[config.mk]
export PLATFORM = asap7
export DESIGN_NAME = risc16b_mmio_flat
export DESIGN_NICKNAME = d
export VERILOG_FILES = /design/src/rtl/risc16b_mmio_if.sv /design/src/rtl/risc16b_mmio.sv /design/src/flat_wrapper.sv
export SDC_FILE = /design/constraint.sdc
export NUM_CORES = 1
export LEC_CHECK = 0
export ABC_AREA = 0
export BUFFER_PORTS_ARGS = -buffer_cell BUFx2_ASAP7_75t_R
export CAP_MARGIN = 30
export CORE_UTILIZATION = 60
export CORNER = BC
export CTS_CLUSTER_DIAMETER = 30
export CTS_CLUSTER_SIZE = 8
export DETAILED_ROUTE_END_ITERATION = 10
export PLACE_DENSITY = 0.85
export SLEW_MARGIN = 20
export SYNTH_ARGS = -nofsm -noshare
export SYNTH_HDL_FRONTEND = slang
export SYNTH_SLANG_ARGS = --single-unit
export TNS_END_PERCENT = 100
[constraint.sdc]
# times in ps, capacitances in fF
create_clock -name clk -period 450 [get_ports clk]
set_input_delay 0 -clock clk [delete_from_list [all_inputs] [get_ports clk]]
set_output_delay 0 -clock clk [all_outputs]
set_load 2 [all_outputs]
[src/rtl/risc16b_mmio_if.sv]
// risc16b_mmio_if: data-bus view of the risc16b MMIO window.
// master drives d_addr/d_oe/d_we/d_dout; slave returns io_sel/io_rdata.
interface risc16b_mmio_if;
    logic [15:0] d_addr;
    logic        d_oe;
    logic [1:0]  d_we;
    logic [15:0] d_dout;
    logic        io_sel;
    logic [15:0] io_rdata;

    modport master (
        output d_addr, d_oe, d_we, d_dout,
        input  io_sel, io_rdata
    );

    modport slave (
        input  d_addr, d_oe, d_we, d_dout,
        output io_sel, io_rdata
    );
endinterface

[src/rtl/risc16b_mmio.sv]
// risc16b_mmio: 0x7fxx I/O slave with LED reg, FIFO-fed UART TX, STATUS, CYCLES.
// Ports: clk, rst (sync, high), bus (slave), led, uart_txd; CYCLES needs RISC16B_MMIO_CYCLES_EN.
module risc16b_mmio #(
    parameter int unsigned CLK_DIV    = 434,
    parameter int unsigned FIFO_DEPTH = 4
) (
    input  logic           clk,
    input  logic           rst,
    risc16b_mmio_if.slave  bus,
    output logic [15:0]    led,
    output logic           uart_txd
);

    localparam int unsigned AW = (FIFO_DEPTH > 1) ? $clog2(FIFO_DEPTH) : 1;
    localparam int unsigned BAUD_LAST_I = CLK_DIV - 1;
    localparam logic [15:0] BAUD_LAST = BAUD_LAST_I[15:0];
    localparam logic [AW:0] DEPTH_C = FIFO_DEPTH[AW:0];

    typedef enum logic [1:0] {
        S_IDLE,
        S_START,
        S_DATA,
        S_STOP
    } tx_state_t;

    // ---------------- address decode ----------------
    logic [6:0]  idx;
    logic        wr;
    logic        wr_led;
    logic        wr_stat;
    logic        push_req;
    logic        unused_addr0;

    assign idx          = bus.d_addr[7:1];
    assign bus.io_sel   = (bus.d_addr[15:8] == 8'h7f);
    assign wr           = bus.io_sel && (bus.d_we != 2'b00);
    assign wr_led       = wr && (idx == 7'h00);
    assign push_req     = wr && (idx == 7'h01) && bus.d_we[1];
    assign wr_stat      = wr && (idx == 7'h02);
    assign unused_addr0 = bus.d_addr[0];

    // ---------------- LED register ----------------
    always_ff @(posedge clk) begin
        if (rst) begin
            led <= 16'h0000;
        end else if (wr_led) begin
            if (bus.d_we[0]) led[15:8] <= bus.d_dout[15:8];
            if (bus.d_we[1]) led[7:0]  <= bus.d_dout[7:0];
        end
    end

    // ---------------- TX FIFO ----------------
    logic [7:0]    mem [FIFO_DEPTH];
    logic [AW-1:0] wr_ptr;
    logic [AW-1:0] rd_ptr;
    logic [AW:0]   count;
    logic          full;
    logic          empty;
    logic          pop;
    logic          push_ok;

    assign full  = (count == DEPTH_C);
    assign empty = (count == '0);
    // A full FIFO still takes a push when the head leaves on the same edge.
    assign push_ok = push_req && (!full || pop);

    always_ff @(posedge clk) begin
        if (push_ok) mem[wr_ptr] <= bus.d_dout[7:0];
    end

    always_ff @(posedge clk) begin
        if (rst) begin
            wr_ptr <= '0;
            rd_ptr <= '0;
            count  <= '0;
        end else begin
            if (push_ok) wr_ptr <= wr_ptr + 1'b1;
            if (pop)     rd_ptr <= rd_ptr + 1'b1;
            case ({push_ok, pop})
                2'b10:   count <= count + 1'b1;
                2'b01:   count <= count - 1'b1;
                default: count <= count;
            endcase
        end
    end

    // Sticky overflow; a rejected push beats a clearing STATUS write.
    logic ovf;

    always_ff @(posedge clk) begin
        if (rst) begin
            ovf <= 1'b0;
        end else if (push_req && !push_ok) begin
            ovf <= 1'b1;
        end else if (wr_stat) begin
            ovf <= 1'b0;
        end
    end

    // ---------------- UART transmitter ----------------
    tx_state_t   state;
    tx_state_t   state_n;
    logic [15:0] baud;
    logic [15:0] baud_n;
    logic [2:0]  bit_idx;
    logic [2:0]  bit_n;
    logic [7:0]  shreg;
    logic [7:0]  shreg_n;
    logic        baud_end;
    logic        busy;

    assign baud_end = (baud == BAUD_LAST);
    assign busy     = (state != S_IDLE);

    always_ff @(posedge clk) begin
        if (rst) begin
            state   <= S_IDLE;
            baud    <= 16'h0000;
            bit_idx <= 3'd0;
            shreg   <= 8'h00;
        end else begin
            state   <= state_n;
            baud    <= baud_n;
            bit_idx <= bit_n;
            shreg   <= shreg_n;
        end
    end

    always_comb begin
        state_n = state;
        baud_n  = baud + 16'd1;
        bit_n   = bit_idx;
        shreg_n = shreg;
        pop     = 1'b0;
        unique case (state)
            S_IDLE: begin
                baud_n = 16'h0000;
                if (!empty) begin
                    pop     = 1'b1;
                    shreg_n = mem[rd_ptr];
                    state_n = S_START;
                end
            end
            S_START: begin
                if (baud_end) begin
                    baud_n  = 16'h0000;
                    bit_n   = 3'd0;
                    state_n = S_DATA;
                end
            end
            S_DATA: begin
                if (baud_end) begin
                    baud_n  = 16'h0000;
                    shreg_n = shreg >> 1;
                    if (bit_idx == 3'd7) begin
                        state_n = S_STOP;
                    end else begin
                        bit_n = bit_idx + 3'd1;
                    end
                end
            end
            S_STOP: begin
                if (baud_end) begin
                    baud_n = 16'h0000;
                    // Chain straight into the next frame when data waits.
                    if (!empty) begin
                        pop     = 1'b1;
                        shreg_n = mem[rd_ptr];
                        state_n = S_START;
                    end else begin
                        state_n = S_IDLE;
                    end
                end
            end
            default: begin
                state_n = S_IDLE;
            end
        endcase
    end

    always_comb begin
        uart_txd = 1'b1;
        unique case (state)
            S_START: uart_txd = 1'b0;
            S_DATA:  uart_txd = shreg[0];
            default: uart_txd = 1'b1;
        endcase
    end

    // ---------------- cycle counter ----------------
    logic [15:0] cyc_rd;

`ifdef RISC16B_MMIO_CYCLES_EN
    logic [15:0] cycles;
    logic        wr_cyc;

    assign wr_cyc = wr && (idx == 7'h03);

    always_ff @(posedge clk) begin
        if (rst) begin
            cycles <= 16'h0000;
        end else if (wr_cyc) begin
            cycles <= 16'h0000;
        end else begin
            cycles <= cycles + 16'd1;
        end
    end

    assign cyc_rd = cycles;
`else
    assign cyc_rd = 16'h0000;
`endif

    // ---------------- read mux ----------------
    logic [15:0] status;
    logic [15:0] rdata;

    assign status = {12'h000, ovf, empty, busy, full};

    always_comb begin
        rdata = 16'h0000;
        if (bus.d_oe && bus.io_sel) begin
            case (idx)
                7'h00:   rdata = led;
                7'h02:   rdata = status;
                7'h03:   rdata = cyc_rd;
                default: rdata = 16'h0000;
            endcase
        end
    end

    assign bus.io_rdata = rdata;

endmodule
[src/flat_wrapper.sv]
// flat-port wrapper written by rule: the top's interface ports become plain ports
module risc16b_mmio_flat 
#(
    parameter int unsigned CLK_DIV    = 434,
    parameter int unsigned FIFO_DEPTH = 4
)
  (clk, rst, led, uart_txd, bus_d_addr, bus_d_oe, bus_d_we, bus_d_dout, bus_io_sel, bus_io_rdata);
  risc16b_mmio_if bus_i ();
  input  logic clk;
  input  logic rst;
  output logic [15:0] led;
  output logic uart_txd;
  input wire logic [$bits(bus_i.d_addr)-1:0] bus_d_addr;
  input wire logic [$bits(bus_i.d_oe)-1:0] bus_d_oe;
  input wire logic [$bits(bus_i.d_we)-1:0] bus_d_we;
  input wire logic [$bits(bus_i.d_dout)-1:0] bus_d_dout;
  output wire logic [$bits(bus_i.io_sel)-1:0] bus_io_sel;
  output wire logic [$bits(bus_i.io_rdata)-1:0] bus_io_rdata;
  assign bus_i.d_addr = bus_d_addr;
  assign bus_i.d_oe = bus_d_oe;
  assign bus_i.d_we = bus_d_we;
  assign bus_i.d_dout = bus_d_dout;
  assign bus_io_sel = bus_i.io_sel;
  assign bus_io_rdata = bus_i.io_rdata;
  risc16b_mmio #(.CLK_DIV(CLK_DIV), .FIFO_DEPTH(FIFO_DEPTH)) u_core (.clk(clk), .rst(rst), .bus(bus_i), .led(led), .uart_txd(uart_txd));
endmodule
; ---- Yosys cells after proc, flatten, opt, wreduce, memory -nomap -nowiden
; Memory sizes are Yosys's and may differ from the RTL's. A register that Yosys moved wholly into a read port is not among the register bits.
; Index checks and enable logic that the tools add are counted.
[word_totals]
regBits = 53
ramBits = 32
input_bits = 37
word_cells = 90
n_memories = 1
[memory_table]
columns = name, words, width, read_ports, rd_clocked_by_memory_dff, wr, line_no
row1 = u_core.mem, 4, 8, 1, 1, 1, risc16b_mmio.sv:53  ; logic [7:0] mem [FIFO_DEPTH];
[op_classes]
add_sub_neg = 6
n_eq_ne = 17
muxes = 30
n_reduce_logical = 26
[op_table]
columns = cell, count
row1 = 16-bit case mux with 2 select lines, 2
row2 = 16-bit two-way mux, 2
row3 = 8-bit two-way mux, 3
row4 = 8-bit case mux with 3 select lines, 1
row5 = 16-bit by 1-bit adder with 16-bit output (second input constant), 1
row6 = 16-bit by 9-bit equality test with 1-bit output (second input constant), 1
row7 = 2-bit two-way mux, 7
row8 = 3-bit case mux with 2 select lines, 2
row9 = 2-bit nonzero test, 5
row10 = 3-bit two-way mux, 3
row11 = 8-bit by 7-bit equality test with 1-bit output (second input constant), 1
row12 = 1-bit logical AND, 8
row13 = 2-bit by 1-bit != test with 1-bit output (second input constant), 4
row14 = 2-bit case mux with 4 select lines, 1
row15 = 7-bit by 1-bit equality test with 1-bit output (second input constant), 1
row16 = 7-bit by 2-bit equality test with 1-bit output (second input constant), 1
row17 = 7-bit logical NOT, 1
row18 = 1-bit two-way mux, 7
row19 = 3-bit by 1-bit adder with 3-bit output (second input constant), 2
row20 = 2-bit equality test (second input constant), 3
row21 = 3-bit equality test (second input constant), 2
row22 = 5-bit AND reduction, 1
row23 = 2-bit by 1-bit adder with 2-bit output (second input constant), 2
row24 = 2-bit by 1-bit equality test with 1-bit output (second input constant), 2
row25 = 12 further kinds, 16

; ---- Longest topological paths before layout
; Gate-level depths: netlist of the first run.
[logic_depth]
ltp_word = 9
ltp_mapped = 9
depth_no_buf = 6

; ---- Worst setup path before layout of the first run
; Ideal clock, no wire load.
[synth_timing]
path_kind = register -> register
from = reg u_core.baud[14]
to = mem u_core.mem[3][7]
setup_time_ps = 15.0
arrival_time_ps = 216.8
required_time_ps = 435.0
setup_slack_ps = 218.2
path_stages_with_launch = 9
n_path_buf = 2
synth_period_minus_slack_ps = 231.8
cell_sequence = DFFHQNx1 AND4x1 AND5x2 AOI211x1 OR4x1 BUFx6f BUFx12f NAND2x1 OA21x2
[synth_between]
elab_chain_len = 7
[synth_lines]
columns = item, line_no
row1 = "start, declared", risc16b_mmio.sv:103  ; logic [15:0] baud;
row2 = "start signal, assigned", risc16b_mmio.sv:123  ; baud <= baud_n;
row3 = 16-bit by 9-bit equality test with 1-bit output, risc16b_mmio.sv:112  ; assign baud_end = (baud == BAUD_LAST);
row4 = 1-bit two-way mux, risc16b_mmio.sv:163  ; if (baud_end) begin
row5 = 1-bit case mux with 2 select lines, risc16b_mmio.sv:135  ; unique case (state)
row6 = 1-bit logical OR, risc16b_mmio.sv:65  ; assign push_ok = push_req && (!full || pop);
row7 = 1-bit logical AND, risc16b_mmio.sv:65
row8 = 1-bit two-way mux, risc16b_mmio.sv:68  ; if (push_ok) mem[wr_ptr] <= bus.d_dout[7:0];
row9 = 1-bit two-way mux (implied by the code), risc16b_mmio.sv:68
row10 = "end, declared", risc16b_mmio.sv:53
; Every way passes these cells.

; ---- Worst setup path in the final report of the first run
[layout_timing]
from = reg u_core.state[1]
to = mem u_core.mem[3][5]
[layout_between]
elab_chain_len = 6
[layout_lines]
columns = item, line_no
row1 = "start, declared", risc16b_mmio.sv:101  ; tx_state_t state;
row2 = "start signal, assigned", risc16b_mmio.sv:122  ; state <= state_n;
row3 = 2-bit equality test or 2-bit logical NOT (tied branches), risc16b_mmio.sv:135
row4 = 1-bit case mux with 2 select lines (*), risc16b_mmio.sv:135
row5 = 1-bit logical OR (*), risc16b_mmio.sv:65
row6 = 1-bit logical AND (*), risc16b_mmio.sv:65
row7 = 1-bit two-way mux (*), risc16b_mmio.sv:68
row8 = 1-bit two-way mux (implied by the code) (*), risc16b_mmio.sv:68
; Every way passes the cells marked *; elsewhere a longest branch is shown, timed or not.

==> results.md, run 1 <==
* Leading cell type in the layout, fill and taps excluded: BUFx2_ASAP7_75t_R
* Count of pins over their slew limit at 0
* Sequential cell area at 25.4 um2
* Via/cell ratio at 6.71
* GRT overflow at 0
* Clk sink count at 87
* Deepest clock path buffer count at 2
* Die footprint at 150 um2
* Cell at the root of the clock tree: BUFx2_ASAP7_75t_R
* M3 track demand over resource in global routing at 19.7%
* Max-cap violations at 0
* Detail Route M3 WL at 568 um
* RSZ-0062 raised after global routing: false
* Port Buf Inserts at 69
* Actual transition at the worst max-transition pin at roughly 200 ps
* Worst path setup slack after routing at ~170 ps
* DRT antenna net count at 0
* Total clock buffers created by CTS at 9
* Number of global-route vias before repair at 4,382
* Critical setup path kind: reg2reg
* DRC marker count from the first detailed-route iteration at 101
* Ratio of cells with drive above 1 in the final layout at 41.6%
* Final period demand of the worst path at roughly 280 ps
* Pin count of the biggest net entering global routing at 36
* Grt M4 use at 2.46%
* PwrDens at about 12,000 nW/um2
* Hold crit path type: in2reg
* Top-Level Pins at 71
* Total Neg Setup Slack at 0 ps
* Routed length per placed instance at 1.70 um
* TritonRoute pass-1 iters at 4
* Final weighted congestion of routability-driven global placement at 0.574
* Final setup violation count at 0
* Chip height at about 12 um
* Synth area leader: DFFHQNx1_ASAP7_75t_R
* DRT Wirelength at 1160 um
* Data arrival time of the critical path at 320 ps
* Total number of H-tree levels at 3
* Number of instances in the synthesized netlist at 489
* Hold Violations, Final at 0
* Share of the clock period used by the worst path at between 60% and 70%
* Delay of the slowest cell on the worst path at 69 ps
* Maximum achievable frequency at 3590 MHz
* Number of buffers inserted to repair setup after CTS at 0
* Area of placed instances at 67.2 um2
* Series of cell instances along the critical path: XOR2x2, AND3x1, OR4x1, OR4x1, NAND2x1, OA21x2, BUFx2
* Die extent in x at 12.3 um
* Clock share of power at 26.9%
* Mean area per synthesized cell at 0.129 um2
* Proportion of synthesized chip area in sequential cells at 40.2%
* Cell-internal power at ~600 uW
* Filler cell count in the final layout at 484
* Worst slew margin at 37.7%
* Slowest cell on the critical path: OR4x1_ASAP7_75t_R
* Global-route wire length before repair at 1920 um
* Clock network latency to the later pin of the worst-skew pair at 49 ps
* Post-route DRC at 0
* Placement-stage worst setup slack at 185 ps
* Area overhead of the layout relative to synthesis at 17.3%
* Data required time at the worst endpoint at around 500 ps
* Nature of the critical path endpoint: flip-flop
* Net count after synthesis at 526
* Synthesis-stage register bit count at 87
* Count of synthesis-stage warnings from yosys at 1
* Amount of wire on M4 after detailed routing at 100 um
* Area of the placeable core at a little over 100 um2
* Diodes inserted at 0
* Top cells by area in the synthesized netlist: DFFHQNx1_ASAP7_75t_R, NAND2x1_ASAP7_75t_R, OA211x2_ASAP7_75t_R
* Fraction of power consumed by combinational cells at 29.1%
* Startpoint kind of the worst setup timing path: flip-flop
* Global-route M2 utilization at 21.6%
* CTS tree: done
* Combined area of the multi-input logic cells at 32.5 um2
* Mapped cell area at between 60 and 70 um2
* Layout Cell Area excl Fill at 74.0 um2
* Overall routing resource usage at 9.60%
* Top library cells by usage in the layout, fill and taps aside: BUFx2_ASAP7_75t_R, DFFHQNx1_ASAP7_75t_R, NAND2x1_ASAP7_75t_R
* Most frequent CP cell: OR4x1_ASAP7_75t_R
* Number of nets in the finished design at 641
* Switching power of the nets at 266 uW
* Netlist cell types at 32
* Clock-pin slew on the worst setup and hold paths at 32 ps
* Maximum fanout along the worst path at 17
* Switching part of the total power at 31.2%
* Sequential cell fraction of total power at 44.0%
* Vias after detailed routing at ~4.6k
* Layout Skew at between 4 and 5 ps
* Maximum ir drop on the vdd rail at ~4.0 mV
* Wl on M2 at 451 um
* Num rows at 37
* Hpwl dp at 827 um
* Most Crowded Layer GR: M2
* Area share of the largest cell type after synthesis at roughly two fifths
* Leakage component of the power at 0.0493 uW
* Starting Density at about 62%
* Status: finished clean
[cell families (layout without fill, tap and decap cells)]
logic type	Yosys count	after routing	synth area share, %
AOI/OAI and AO/OA	123	123	21.3
xor gates and xnor gates	7	7	1.78
adders and majority gates	1	1	0.208
buffers and inverters	76	195	8.28
DFF	87	87	40.2
and+or+nand+nor	195	195	28.2
[worst max-delay path: cells and delay by family (launching register included)]
family / cells / cell delay, ps
buffers and inverters: 1 / 13
and+or+nand+nor: 4 / 139
DFF: 1 / 64
xor gates and xnor gates: 1 / 33
AOI/OAI and AO/OA: 1 / 18
[synthesized netlist by cell type (all sizes together)]
cell type	count
AND4	2
XNOR2	4
OR2	10
NOR2	17
OAI21	6
NAND2	84
AND2	18
MAJ	1
DFFHQN	87
AOI211	3
AO22	1
AOI21	8
OR4	5
OR3	23
BUF	27
OR5	4
NOR3	3
AOI221	1
AO21	31
INV	49
AND5	1
AND3	27
OAI22	4
OA211	34
XOR2	3
NAND3	1
OA31	1
OA21	34
[cell type report]
type                            instances  area share, %
Clock buffer                           14           2.92
Clock inverter                          1          0.158
Inverter                               49           2.90
Multi-Input combinational cell        326           43.9
Sequential cell                        87           34.3
Tap cell                               74           2.92
Timing Repair Buffer                  131           12.9
[metrics by stage]
step           cells  power [uW]  hold WS, ps  util, %
2_1_floorplan    489         601         5.57        -
3_3_place_gp     605         619         16.8     65.9
3_5_place_dp     605         624         17.1     65.9
4_1_cts          682         852         3.23     72.6
5_1_grt          682         875         2.66     72.6
6_report         682         851         4.57     72.6
[path summary, 6_finish.rpt]
| path | start | endpoint | slack (ps) | cells after the start |
|---|---|---|---|---|
| max | u_core.state[1] | u_core.mem[3][5] | 172 | 7 |
| min | bus_d_dout[15] | u_core.led[15] | 5 | 5 |
| max reg2reg | u_core.state[1] | u_core.mem[3][5] | 172 | 7 |
| min reg2reg | u_core.mem[3][1] | u_core.mem[3][1] | 46 | 2 |
[power groups by stage]
stage / clock network, uW / logic [uW] / registers (uW)
floorplan: 0 / 233 / 368
global placement: 0 / 234 / 386
detailed placement: 0 / 237 / 387
CTS: 230 / 247 / 375
global route: 238 / 259 / 377
finish: 229 / 248 / 374
[sequential cells by signal, indices dropped and copies added (netlist names), named ones only]
register	count
u_core.rd_ptr	2
u_core.wr_ptr	2
u_core.count	3
u_core.baud	16
u_core.shreg	8
u_core.bit_idx	3
u_core.state	2
u_core.ovf	1
u_core.mem	32
u_core.led	16
[what timing repair did]
item | in CTS | in global routing
endpoints found under the hold margin | 53 | 0
hold buffers | 62 | 0
resized for setup | 0 | 0
[per-layer routing]
layer	part of all wire, %	vias to the layer above
M6	0	0
M1	-	1875
M4	8.6	40
M5	3.3	0
M2	39	2416
M7	0	-
M3	49	242
Power figures use the tool's default switching activity.
==> run 2: changes to the inputs <==
--- a/config.mk
+++ b/config.mk
@@ -8,12 +8,12 @@
 export ABC_AREA = 0
 export BUFFER_PORTS_ARGS = -buffer_cell BUFx2_ASAP7_75t_R
 export CAP_MARGIN = 30
-export CORE_UTILIZATION = 60
+export CORE_UTILIZATION = 58
 export CORNER = BC
 export CTS_CLUSTER_DIAMETER = 30
 export CTS_CLUSTER_SIZE = 8
 export DETAILED_ROUTE_END_ITERATION = 10
-export PLACE_DENSITY = 0.85
+export PLACE_DENSITY = 0.83
 export SLEW_MARGIN = 20
 export SYNTH_ARGS = -nofsm -noshare
 export SYNTH_HDL_FRONTEND = slang
==> constraint.sdc (replaced) <==
# times in ps, capacitances in fF
create_clock -name clk -period 280 [get_ports clk]
set_input_delay 0 -clock clk [delete_from_list [all_inputs] [get_ports clk]]
set_output_delay 0 -clock clk [all_outputs]
set_load 2 [all_outputs]
==> run 2 against run 1 <==
Net effect:
- utilization is 2.4 points lower
- sequential cell count stayed put
- combinational power is 70% higher
- critical path depth is 1 higher
- sequential power is 55% higher
- clock power is 44% higher
- cell area is 0.89% higher
- highest routed layer unchanged
- first-iteration DRC count is 35% higher
- via count is 2.5% higher
- critical endpoint is now u_core.mem[3][3]
- sequential share of layout area is 0.30 points lower
- total power is 57% higher
==> results.md, run 2 (synthesis gave the netlist of run 1 again) <==
* Starting Density at 59.3% (-2.6 points)
* Cell at the root of the clock tree: BUFx2_ASAP7_75t_R
* Top-Level Pins at 71 (unchanged)
* Routed length per placed instance at 1.73 um (+1.6%)
* Total clock buffers created by CTS at 9 (unchanged)
* Maximum achievable frequency at 3920 MHz (+9.0%)
* Worst slew margin at 51.0% (+13 points)
* Actual transition at the worst max-transition pin at 157 ps (-42.3 ps)
* Number of non-filler instances in the completed layout at 693 (+1.6%)
* Total Neg Setup Slack at 0 ps (unchanged)
* Count of pins over their slew limit at 0 (unchanged)
* Hold Crit Start: bus_d_dout[8]
* Detail Route M3 WL at 595 um (+4.8%)
* RSZ-0062 raised after global routing: false
* Largest registers ranked by flip-flop count: u_core.mem: 32 flops, u_core.baud: 16 flops, u_core.led: 16 flops
* Overall routing resource usage at 9.80% (+0.19 points)
* Critical setup path kind: reg2reg
* Via/cell ratio at 6.76 (+0.87%)
* Share of the clock period used by the worst path at 91.1% (+29 points)
* DRT Wirelength at 1200 um (+3.3%)
* Final period demand of the worst path at 255 ps (-23.1 ps)
* Global-route wire length before repair at 1960 um (+2.4%)
* Die footprint at 154 um2 (+2.9%)
* Placement-stage worst setup slack at 41.5 ps (-144 ps)
* Chip height at 12.4 um (+1.4%)
* Post-route DRC at 0 (unchanged)
* Diodes inserted at 0 (unchanged)
* Ratio of cells with drive above 1 in the final layout at 42.5% (+0.85 points)
* Layout Cell Area excl Fill at 74.6 um2 (+0.89%)
* Port Buf Inserts at 69 (unchanged)
* Flop2flop setup slack at 25 ps (-147 ps)
* TritonRoute pass-1 iters at 4 (unchanged)
* Data required time at the worst endpoint at 323 ps (-169 ps)
* Combined area of the multi-input logic cells at 32.5 um2 (unchanged)
* Startpoint kind of the worst setup timing path: flip-flop
* Vias after detailed routing at 4,687 (+2.5%)
* Sequential cell area at 25.4 um2 (unchanged)
* Area overhead of the layout relative to synthesis at 18.3%
* Number of global-route vias before repair at 4,525 (+3.3%)
* DRT antenna net count at 0 (unchanged)
* Cells after DPL at 615 (+1.7%)
* Launching point of the worst reg2reg path: u_core.baud[14]
* Final cell utilization of the core at 70.2% (-2.4 points)
* PwrDens at 17,900 nW/um2 (+55%)
* Data arrival time of the critical path at 298 ps (-22 ps)
* Number of nets in the finished design at 649 (+1.2%)
* End point of the most critical hold path: u_core.led[8]
* Amount of wire on M4 after detailed routing at 114 um (+14%)
* Final setup violation count at 0 (unchanged)
* Deepest clock path buffer count at 2 (unchanged)
* Number of cells on the worst reg-to-reg path at 8 (+1)
* Status: finished clean
* Top library cells by usage in the layout, fill and taps aside: BUFx2_ASAP7_75t_R, DFFHQNx1_ASAP7_75t_R, NAND2x1_ASAP7_75t_R
* Hpwl dp at 810 um (-2.1%)
* Max-cap violations at 0 (unchanged)
* Endpoint of the worst register-to-register path: u_core.mem[3][3]
* Clock network latency to the later pin of the worst-skew pair at 51 ps (+2 ps)
* Area of placed instances at 67.9 um2 (+1.1%)
* Num rows at 38 (+2.7%)
* Area of the placeable core at 106 um2 (+4.3%)
* Filler cell count in the final layout at 510 (+5.4%)
* Final weighted congestion of routability-driven global placement at 0.547 (-4.6%)
* Highest metal used: M5
* Clock-pin slew on the worst setup and hold paths at 33 ps (about the same)
* Leading cell type in the layout, fill and taps excluded: BUFx2_ASAP7_75t_R
* Leakage component of the power at 0.0501 uW (+1.6%)
* Nature of the critical path endpoint: flip-flop
* Layout Skew at 5.29 ps (+0.401 ps)
* GRT overflow at 0 (unchanged)
* Pin count of the biggest net entering global routing at 36 (unchanged)
* DRC marker count from the first detailed-route iteration at 136 (+35%)
* Clk sink count at 87 (unchanged)
* Hold Violations, Final at 0 (unchanged)
* Maximum fanout along the worst path at 17 (unchanged)
* Total number of H-tree levels at 3 (unchanged)
* Max FFs per register at 32 (unchanged)
* CTS tree: done
* Worst hold path cell count at 5 (unchanged)
* Die extent in x at 12.4 um (+1.4%)
* Worst path setup slack after routing at 24.9 ps (-147 ps)
* Wl on M2 at 438 um (-2.9%)
* Hold crit path type: in2reg
* Maximum ir drop on the vdd rail at 7.98 mV (+99%)
* Register name with the most flops: u_core.mem
## run 2: cell types whose count changed in the layout (fill, tap and decap cells not counted)
cell	delta
BUFx4f_ASAP7_75t_R	-1
BUFx3_ASAP7_75t_R	+8
BUFx24_ASAP7_75t_R	-1
INVx6_ASAP7_75t_R	-1
INVx5_ASAP7_75t_R	+1
INVx3_ASAP7_75t_R	+2
CKINVDCx5p33_ASAP7_75t_R	+1
## run 2: final cells by class
type                       count  area share [%]
multi-input combinational    326            43.5
sequential                    87            34.0
timing repair buffer         139            13.7
tap                           76            2.97
inverter                      49            2.87
clock buffer                  12            2.15
clock inverter                 4           0.762
## run 2: timing repair
item / in CTS / in global routing
setup buffers: 0 / 0
resized for setup: 0 / 0
hold endpoints to repair: 53 / 0
hold buffers: 62 / 0
## run 2: worst max path at each step
stage                     depth (start not counted)       startpoint  slack (ps)          endpoint
after global routing                              8  u_core.baud[14]          17  u_core.mem[1][1]
after CTS                                         8  u_core.baud[14]          28  u_core.mem[1][1]
after detailed placement                          7  u_core.baud[14]          41  u_core.mem[1][3]
after floorplan                                   8  u_core.baud[14]          48  u_core.mem[3][7]
after global placement                            7  u_core.baud[14]          44  u_core.mem[1][3]
final                                             8  u_core.baud[14]          25  u_core.mem[3][3]
## run 2: power by group
| part | internal [uW] | switching (uW) | total, uW |
|---|---|---|---|
| sequential | 541 | 40.2 | 581 |
| combinational | 203 | 219 | 422 |
| clock | 154 | 176 | 330 |
## run 2: worst max-delay path: stages, from the launching register on
cell and delay [ps]:
DFFHQNx1_ASAP7_75t_R 57, AND4x1_ASAP7_75t_R 26, AND5x2_ASAP7_75t_R 34, AOI211x1_ASAP7_75t_R 26, OR4x1_ASAP7_75t_R 31, BUFx3_ASAP7_75t_R 25
NAND2x1_ASAP7_75t_R 13, OA21x2_ASAP7_75t_R 17, BUFx2_ASAP7_75t_R 13
## run 2: through the flow
step	hold WS, ps	power, uW
after global placement	17.4	1000
final	3.23	1330
after global routing	0.317	1370
after detailed placement	17.6	1010
after floorplan	5.57	966
after CTS	1.80	1330
## run 2: per-layer routing
metal / up-vias / GRT usage, %
M1: 1892 / -
M2: 2498 / 21.7
M3: 246 / 20.3
M4: 51 / 2.39
M5: 0 / 3.24
M6: 0 / 0
M7: - / 0
==> run 3: changes to the inputs <==
--- a/config.mk
+++ b/config.mk
@@ -8,12 +8,15 @@
 export ABC_AREA = 0
 export BUFFER_PORTS_ARGS = -buffer_cell BUFx2_ASAP7_75t_R
 export CAP_MARGIN = 30
+export CORE_ASPECT_RATIO = 0.7
 export CORE_UTILIZATION = 58
 export CORNER = BC
 export CTS_CLUSTER_DIAMETER = 30
 export CTS_CLUSTER_SIZE = 8
 export DETAILED_ROUTE_END_ITERATION = 10
 export PLACE_DENSITY = 0.83
+export RECOVER_POWER = 25
+export REMOVE_ABC_BUFFERS = 1
 export SLEW_MARGIN = 20
 export SYNTH_ARGS = -nofsm -noshare
 export SYNTH_HDL_FRONTEND = slang
==> run 3 against run 2 <==
Net effect:
- sequential cell count unchanged
- combinational power about the same
- sequential power about the same
- cell area down 0.98%
- via count down 1.5%
- critical path depth unchanged
- die area up 0.43%
- count of clock-buffer cells in the layout up 3
- critical path type unchanged
- largest power group unchanged
- highest routed layer unchanged
==> results.md, run 3 (synthesis gave the netlist of run 1 again) <==
* Status: finished clean
* Layout Skew at 3.23 ps (-2.06 ps)
* Number of resized instances in the post-cts repair step at 0 (unchanged)
* Die extent in x at 14.5 um (+16%)
* Total Neg Setup Slack at 0 ps (unchanged)
* Deepest clock path buffer count at 2 (unchanged)
* Leading cell type in the layout, fill and taps excluded: BUFx2_ASAP7_75t_R
* Post-route DRC at 0 (unchanged)
* Count of pins over their slew limit at 0 (unchanged)
* DRT antenna net count at 0 (unchanged)
* Hpwl dp at 853 um (+5.4%)
* Share of the clock period used by the worst path at 91.6% (+0.53 points)
* Pin count of the biggest net entering global routing at 36 (unchanged)
* Top-Level Pins at 71 (unchanged)
* Total number of H-tree levels at 3 (unchanged)
* RSZ-0062 raised after global routing: false
* TritonRoute pass-1 iters at 4 (unchanged)
* Area of the placeable core at 107 um2 (+0.88%)
* Final period demand of the worst path at 257 ps (+1.50 ps)
* Hold crit path type: in2reg
* Top library cells by usage in the layout, fill and taps aside: BUFx2_ASAP7_75t_R, DFFHQNx1_ASAP7_75t_R, NAND2x1_ASAP7_75t_R
* Maximum fanout along the worst path at 17 (unchanged)
* Data required time at the worst endpoint at 320 ps (-3 ps)
* Area overhead of the layout relative to synthesis at 17.2%
* DRC marker count from the first detailed-route iteration at 73 (-46%)
* Global-route wire length before repair at 2020 um (+2.9%)
* PwrDens at 18,000 nW/um2 (+0.65%)
* Total clock buffers created by CTS at 9 (unchanged)
* Placement-stage worst setup slack at 37.9 ps (-3.54 ps)
* Final weighted congestion of routability-driven global placement at 0.572 (+4.6%)
* Flop2flop setup slack at 23 ps (about the same)
* Via/cell ratio at 6.80 (+0.52%)
* DRT Wirelength at 1220 um (+2.3%)
* Sum of internal, switching and leakage power at 1330 uW (-0.33%)
* Port Buf Inserts at 69 (unchanged)
* Die footprint at 155 um2 (+0.43%)
* Worst slew margin at 49.8% (-1.2 points)
* Routed length per placed instance at 1.80 um (+4.4%)
* Worst path setup slack after routing at 23.4 ps (-1.50 ps)
* Leakage component of the power at 0.0499 uW (-0.34%)
* Num rows at 32 (-16%)
* Delay of the slowest cell on the worst path at 54 ps (-3 ps)
* Max-cap violations at 0 (unchanged)
* Maximum achievable frequency at 3900 MHz (-0.58%)
* Max FFs per register at 32 (unchanged)
* Slowest cell on the critical path: DFFHQNx1_ASAP7_75t_R
* Hold Violations, Final at 0 (unchanged)
* Clock network latency to the later pin of the worst-skew pair at 48 ps (-3 ps)
* Starting Density at 58.8% (-0.52 points)
* GRT overflow at 0 (unchanged)
* Clk sink count at 87 (unchanged)
* Register name with the most flops: u_core.mem
* Final setup violation count at 0 (unchanged)
* Vias after detailed routing at 4,616 (-1.5%)
* Chip height at 10.7 um (-14%)
* CTS tree: done
* Number of nets in the finished design at 647 (-0.31%)
* Overall routing resource usage at 10.1% (+0.30 points)
* Critical setup path kind: reg2reg
* Data arrival time of the critical path at 297 ps (-2 ps)
* Series of cell instances along the critical path: AND4x1, AND5x2, AOI211x1, OR4x1, BUFx3, NAND2x1, OA21x2, BUFx2
* Nature of the critical path endpoint: flip-flop
* Clock-pin slew on the worst setup and hold paths at 20 ps (-13 ps)
* Maximum ir drop on the vdd rail at 5.75 mV (-28%)
* Actual transition at the worst max-transition pin at 161 ps (+3.89 ps)
* Cell at the root of the clock tree: BUFx4_ASAP7_75t_R
* Largest registers ranked by flip-flop count: u_core.mem: 32 flops, u_core.baud: 16 flops, u_core.led: 16 flops
* Ratio of cells with drive above 1 in the final layout at 42.3% (-0.19 points)
* Number of global-route vias before repair at 4,450 (-1.7%)
* Startpoint kind of the worst setup timing path: flip-flop
* Diodes inserted at 0 (unchanged)
[run 3: cell count changes in the layout (fill, tap and decap cells not counted), sizes merged]
| cell | change |
|---|---|
| BUF | +1 |
| INV | -2 |
| CKINVDC | -1 |
[run 3: final timing paths]
check | depth (start not counted) | start | endpoint
worst max-delay path | 8 | u_core.baud[14] | u_core.mem[3][2]
worst min-delay path | 3 | bus_d_we[1] | u_core.led[6]
worst max register to register | 8 | u_core.baud[14] | u_core.mem[3][2]
worst min register to register | 2 | u_core.mem[3][0] | u_core.mem[3][0]
[run 3: layout make-up]
class                           instances  area (um2)
Fill cell                             505        33.4
Clock inverter                          1      0.0729
Clock buffer                           15        1.88
Tap cell                               64        1.87
Sequential cell                        87        25.4
Timing Repair Buffer                  137        10.1
Multi-Input combinational cell        326        32.5
Inverter                               49        2.14
[run 3: per-stage QoR]
stage               util, %  cells  area, um2  hold slack [ps]
detailed placement     63.0    603       67.6             16.9
CTS                    68.9    679       73.9            0.906
floorplan                 -    462       60.0            -5.27
finish                 68.9    679       73.9             1.89
global route           68.9    679       73.9            0.817
global placement       63.0    603       67.6             17.1
[run 3: repair_timing]
item | in CTS | in global routing
endpoints found under the hold margin | 53 | 0
hold buffers | 60 | 0
endpoints found under the setup margin | 0 | 0
setup buffers | 0 | 0
[run 3: layer usage]
layer  global-route usage [%]  vias up  routed length (um)
M1                          -     1888                   -
M2                       23.3     2423                 488
M3                       20.3      272                 562
M4                       3.37       33                 143
M5                       2.13        0                  27
M6                          0        0                   0
M7                          0        -                   0
[run 3: where the power goes]
part           switching [uW]  total (uW)  internal (uW)
Sequential               41.9         583            541
Combinational             219         421            202
Clock                     156         324            168
Total                     417        1330            912
[run 3: worst max-delay path: cells and delay by family (launching register included)]
| family | cells | cell delay [ps] |
|---|---|---|
| simple gates | 4 | 107 |
| compound gates | 2 | 44 |
| flops | 1 | 54 |
| buf+inv | 2 | 39 |
